==> src/rtl/snd_mix4.sv <==
// snd_mix4 - four-channel signed audio mixer with per-channel gain and
// output saturation. It combines the FM, PSG and auxiliary sources into
// one signed sample stream. Every register advances only on cen.
//
// Optional feature macro: MIX_DCRM_EN
//   When defined, ch2 is treated as unsigned. It passes through a DC
//   blocker before alignment. When undefined, ch2 is signed and is used
//   directly.
//
// Ports
//   clk          system clock
//   rstn         asynchronous active-low reset
//   cen          clock enable; all state updates are qualified by it
//   ch0..ch3     channel samples, wN bits, MSB-aligned to wout internally
//   gain0..gain3 unsigned 4.4 gains (0x10 = 1.0)
//   mixed        saturated signed mix, two cen pulses after sampling
//   peak         set on the cen whose result saturated; held between cens

// Per-channel stage 1: registered signed sample * unsigned gain.
module snd_mix4_lane #(
    parameter int wout = 16
) (
    input  logic            clk,
    input  logic            rstn,
    input  logic            cen,
    input  logic [wout-1:0] smp,
    input  logic [7:0]      gain,
    output logic [wout+8:0] prod
);
    localparam int PW = wout + 9;

    always_ff @(posedge clk or negedge rstn) begin
        if (!rstn)
            prod <= '0;
        else if (cen)
            // Zero-extending the gain keeps it non-negative in the signed product.
            prod <= PW'($signed(smp)) * PW'($signed({1'b0, gain}));
    end
endmodule

module snd_mix4 #(
    parameter int w0   = 16,
    parameter int w1   = 16,
    parameter int w2   = 16,
    parameter int w3   = 16,
    parameter int wout = 16
) (
    input  logic            clk,
    input  logic            rstn,
    input  logic            cen,
    input  logic [w0-1:0]   ch0,
    input  logic [w1-1:0]   ch1,
    input  logic [w2-1:0]   ch2,
    input  logic [w3-1:0]   ch3,
    input  logic [7:0]      gain0,
    input  logic [7:0]      gain1,
    input  logic [7:0]      gain2,
    input  logic [7:0]      gain3,
    output logic [wout-1:0] mixed,
    output logic            peak
);
    localparam int NUM_CH = 4;
    localparam int PW     = wout + 9;
    localparam int SW     = wout + 11;

    logic [w2-1:0] x2;

`ifdef MIX_DCRM_EN
    // Leaky integrator: acc settles at 64*ch2, so acc>>6 tracks the DC level.
    // The integrator is bounded by 64*(2^w2-1)+63, so it never wraps.
    logic [w2+5:0]        acc;
    logic [w2-1:0]        dc;
    logic signed [w2+1:0] diff;
    logic signed [w2+1:0] x_max;
    logic signed [w2+1:0] x_min;

    assign dc    = acc[w2+5:6];
    assign diff  = $signed({2'b00, ch2}) - $signed({2'b00, dc});
    assign x_max = $signed({3'b000, {(w2-1){1'b1}}});
    assign x_min = $signed({3'b111, {(w2-1){1'b0}}});

    always_comb begin
        x2 = diff[w2-1:0];
        if (diff > x_max)
            x2 = x_max[w2-1:0];
        else if (diff < x_min)
            x2 = x_min[w2-1:0];
    end

    always_ff @(posedge clk or negedge rstn) begin
        if (!rstn)
            acc <= '0;
        else if (cen)
            acc <= acc + {6'b0, ch2} - {6'b0, dc};
    end
`else
    assign x2 = ch2;
`endif

    // MSB alignment: shift left so the channel sign bit lands on bit wout-1.
    logic [NUM_CH-1:0][wout-1:0] al;
    logic [NUM_CH-1:0][7:0]      gn;
    logic [NUM_CH-1:0][PW-1:0]   prod;

    assign al[0] = wout'(ch0) << (wout - w0);
    assign al[1] = wout'(ch1) << (wout - w1);
    assign al[2] = wout'(x2)  << (wout - w2);
    assign al[3] = wout'(ch3) << (wout - w3);
    assign gn    = {gain3, gain2, gain1, gain0};

    for (genvar i = 0; i < NUM_CH; i++) begin : g_lane
        snd_mix4_lane #(.wout(wout)) u_lane (
            .clk  (clk),
            .rstn (rstn),
            .cen  (cen),
            .smp  (al[i]),
            .gain (gn[i]),
            .prod (prod[i])
        );
    end

    // Stage 2: sum, drop the 4 gain fraction bits (floor), then saturate.
    logic signed [SW-1:0] sum;
    logic signed [SW-1:0] t;
    logic signed [SW-1:0] t_max;
    logic signed [SW-1:0] t_min;

    always_comb begin
        sum = '0;
        for (int i = 0; i < NUM_CH; i++)
            sum = sum + SW'($signed(prod[i]));
    end

    assign t     = sum >>> 4;
    assign t_max = $signed({12'h000, {(wout-1){1'b1}}});
    assign t_min = $signed({12'hFFF, {(wout-1){1'b0}}});

    always_ff @(posedge clk or negedge rstn) begin
        if (!rstn) begin
            mixed <= '0;
            peak  <= 1'b0;
        end else if (cen) begin
            if (t > t_max) begin
                mixed <= t_max[wout-1:0];
                peak  <= 1'b1;
            end else if (t < t_min) begin
                mixed <= t_min[wout-1:0];
                peak  <= 1'b1;
            end else begin
                mixed <= t[wout-1:0];
                peak  <= 1'b0;
            end
        end
    end
endmodule

==> config.mk <==
export PLATFORM = ihp-sg13g2
export DESIGN_NAME = snd_mix4
export DESIGN_NICKNAME = d
export VERILOG_FILES = /design/src/rtl/snd_mix4.sv
export SDC_FILE = /design/constraint.sdc
export NUM_CORES = 2
export LEC_CHECK = 0
export BUFFER_PORTS_ARGS = -buffer_cell sg13g2_buf_2
export CAP_MARGIN = 0
export CORE_MARGIN = 20
export CORE_UTILIZATION = 60
export DETAILED_ROUTE_END_ITERATION = 8
export PLACE_DENSITY = 0.84
export SETUP_SLACK_MARGIN = 0.15
export SLEW_MARGIN = 10
export SYNTH_ARGS = -nofsm -noshare
export SYNTH_HDL_FRONTEND = slang
export SYNTH_HIERARCHICAL = 1
export SYNTH_SLANG_ARGS = --single-unit
==> constraint.sdc <==
create_clock -name clk -period 4.4 [get_ports clk]
set_input_delay 0.88 -clock clk [delete_from_list [all_inputs] [get_ports clk]]
set_output_delay 0.88 -clock clk [all_outputs]
set_load 0.01 [all_outputs]
==> results.md <==
* Status: finished, violations left
* Failing checks: fanout limit
* Max FO, Critical Path at 8
* Max-fanout violation count at 1
* Slowest library cell on the worst path: nand4_1
* # Taps at 0
* Syn Std Cell Area at 59,100 um2
* Slew margin rel. at between 70% and 80%
* Vias/cell at between 6 and 7
* Peak VDD IR at roughly 21 mV
* Fin nets at between 5,000 and 6,000
* Final setup vio count at 0
* Clk buf depth at 3
* Hold Path Depth at 2
* Final worst-path setup slack at roughly 0.30 ns
* Simple-gate share of the synthesized area at 32.6%
* Synth Flop Type: dfrbpq_1
* Synth Instances at ~5,400
* Die X at 354 um
* Pins Over Slew Limit at 0
* Clock root buffer: buf_16
* R2r startpoint: g_lane[0].u_lane/prod[1]
* Core Area at roughly 100,000 um2
* CP required at around 4.6 ns
* Critical Path Max Stage Delay at about 0.27 ns
* Drt initial violations at 2,498
* Worst-path clk slew at roughly 0.020 ns
* Total gr overflow at 0
* Startpoint types: input pin
* Post-DRT Antenna Nets at 0
* Min-delay src: mixed[7]
* Port Buffers at around 120
* Global-route wire length before repair at around 200 mm
* Most common cell after layout, fill and taps aside: nand2_1
* Pleak at roughly 2600 nW
* Metal3 routed WL at between 50 and 60 mm
* TritonRoute pass-1 iters at 5
* Count of cell types in the netlist at 42
* Vias in the first global route at 34,200
* Metal4 WL at between 9 and 10 mm
* Initial antenna violation count at 0
* Setup TNS at 0 ns
* Share of cells above drive strength 1 at 4.81%
* Tot GR Track Use at roughly an eighth
* Synth Area per Inst at 11.0 um2
* Hold crit path type: reg2reg
* Post-route minimum period at 4.10 ns
* Post-synthesis sequential area ratio at about a tenth
* Critical path capture point type: register
* Syn Nets at ~5,500
* Compound-gate portion of the synthesized area at about a quarter
* CTS Buf Count at a little under 50
* Most frequent cells in the layout: nand2_1 (818), xnor2_1 (664), o21ai_1 (611), buf_1 (425), nor2_1 (395)
* RSZ-0062 raised after global routing: yes
* Max_cap viols at 0
* Data arrival, critical path at 4.28 ns
* Row count at 82
* Metal2 layer wirelength in the final routing at roughly 63 mm
* Yosys warns at 7
* Largest net degree at the start of global routing at 17
* DRC Markers at 0
* Main combinational cell family by area after synthesis: simple AND/OR/NAND/NOR gates
* Crit Path Class: in2reg
* Ant diodes at 0
* Htree depth at 5
* Clock Skew at roughly 0.026 ns
* Critical path cell sequence: buf_2 > buf_1 > buf_1 > buf_1 > nand4_1 > o21ai_1 > xnor2_1 > xnor2_1 > xor2_1 > xnor2_1 > a21oi_1 > a221oi_1 > nor2_1 > o21ai_1 > a21oi_1 > a22oi_1 > nand4_1 > a21oi_1 > o21ai_1 > a221oi_1 > o21ai_1 > xnor2_1 > mux2_1
* Max Fclk at approximately 240 MHz
* Fin crit share at 93.2%
* Synth Register Bits at 113
* Final wirelength at ~130 mm
* Crit. Startpoint: gain0[4]
* HPWL after DPL at between 100 and 150 mm
* Area Growth Syn to Fin at 3.33%
* Worst r2r path cells at 17
* Final core area utilization at 62.9%
* Top delay family on crit path: compound AO/OA/AOI/OAI gates
* Post-synthesis mux area share at 2.37%
* Fillers at ~5,300
* Worst slew pin tran at 0.504 ns
* Initial Util at between 60% and 70%
* Die Ht at roughly 350 um
* Buf+Inv Stages, Crit Path at 4
* Crit path depth at 23
* CTS sink count at 113
* I/O Pins at 116
* Wire length per cell at approximately 23 um
* CTS tree: built
* Gpl congestion at 0.543
* Power Dens Cells at roughly 270 nW/um2
* DP Worst Slack at between 0.04 and 0.05 ns
* Xor/xnor cell area share of the yosys netlist at 21.8%
* Fin. Hold Viols at 0
* Detailed-route via count at about 37,000
* Worst-Skew Late Latency at around 0.3 ns
* Die ar. at roughly 130,000 um2
[registers in the layout, indices dropped and copies added, names as in the netlist]
name                flops
g_lane.u_lane/prod     96
mixed                  16
peak                    1
[where the power goes]
| part | total, mW | switching [mW] | internal [mW] |
|---|---|---|---|
| clock network | 2.18 | 0.559 | 1.62 |
| logic | 12.0 | 7.29 | 4.73 |
| registers | 2.51 | 0.430 | 2.08 |
| total | 16.7 | 8.27 | 8.43 |
[timing repair]
action / in CTS / in global routing
endpoints found under the setup margin: 0 / 18
resized for setup: 0 / 1
hold buffers: 0 / 0
setup buffers: 0 / 17
endpoints found under the hold margin: 0 / 0
[worst min-delay path, cell delays in order, from the launching register on]
cell      delay (ns)
dfrbpq_1        0.18
nand2_1         0.04
o21ai_1         0.04
[through the flow]
step,hold WS [ns],cell area [um2],power (mW),instances
floorplan,0.272,59100,12.0,5382
global placement,0.279,58700,13.5,5505
detailed placement,0.286,58700,13.9,5506
CTS,0.293,61000,16.3,5570
global route,0.310,61100,17.9,5587
finish,0.294,61100,16.7,5587
[cells by family (layout without fill, tap and decap cells)]
| family | count (synthesis) | count (layout) |
|---|---|---|
| XOR/XNOR | 887 | 887 |
| flip-flops | 113 | 113 |
| AND/OR/NAND/NOR | 2261 | 2261 |
| buffers and inverters | 650 | 855 |
| multiplexers | 77 | 77 |
| AO/OA/AOI/OAI | 1394 | 1394 |
[Yosys cell counts (34+ instances only)]
cell type | n | share of area, %
nand3b_1 | 54 | 1.2
buf_8 | 45 | 1.8
nand3_1 | 131 | 2.0
nor3_1 | 111 | 1.7
inv_1 | 211 | 1.9
dfrbpq_1 | 113 | 9.4
nand2_2 | 34 | 0.63
nor2b_1 | 99 | 1.5
nand4_1 | 135 | 2.5
a21oi_1 | 331 | 5.1
a221oi_1 | 77 | 1.9
and2_1 | 128 | 2.0
nand2b_1 | 150 | 2.3
xor2_1 | 223 | 5.5
buf_1 | 193 | 2.4
nor2_1 | 395 | 4.8
buf_4 | 65 | 1.6
o21ai_1 | 611 | 9.4
a21o_1 | 154 | 3.3
nand2_1 | 819 | 10
or2_1 | 80 | 1.2
a22oi_1 | 218 | 4.0
mux2_1 | 76 | 2.3
buf_2 | 121 | 1.9
xnor2_1 | 664 | 16
[worst paths after layout]
kind | to | slack [ns]
worst max-delay path | g_lane[0].u_lane/prod[20] | 0.30
worst min-delay path | mixed[7] | 0.29
worst max register to register | mixed[6] | 0.40
worst min register to register | mixed[7] | 0.29
max in group asynchronous | g_lane[2].u_lane/prod[9] | 2.54
min in group asynchronous | g_lane[0].u_lane/prod[1] | 0.87
[final cells by class]
class                           count  area [um2]  share of cell area [%]
Inverter                          216        1190                    1.94
Timing Repair Buffer              575        4470                    7.31
Clock buffer                       49        2220                    3.64
Clock inverter                     15        81.6                   0.134
Sequential cell                   113        5540                    9.06
Multi-Input combinational cell   4619       47600                    77.9
[routing by layer]
metal   global-route usage (%)  share of wire, %  up-vias
Metal5                       0             0.093        -
Metal4                   0.616               7.3       21
Metal3                    19.7                43     1679
Metal2                    31.3                49    16600
Metal1                       -                 -    18700
Power figures use the tool's default switching activity.
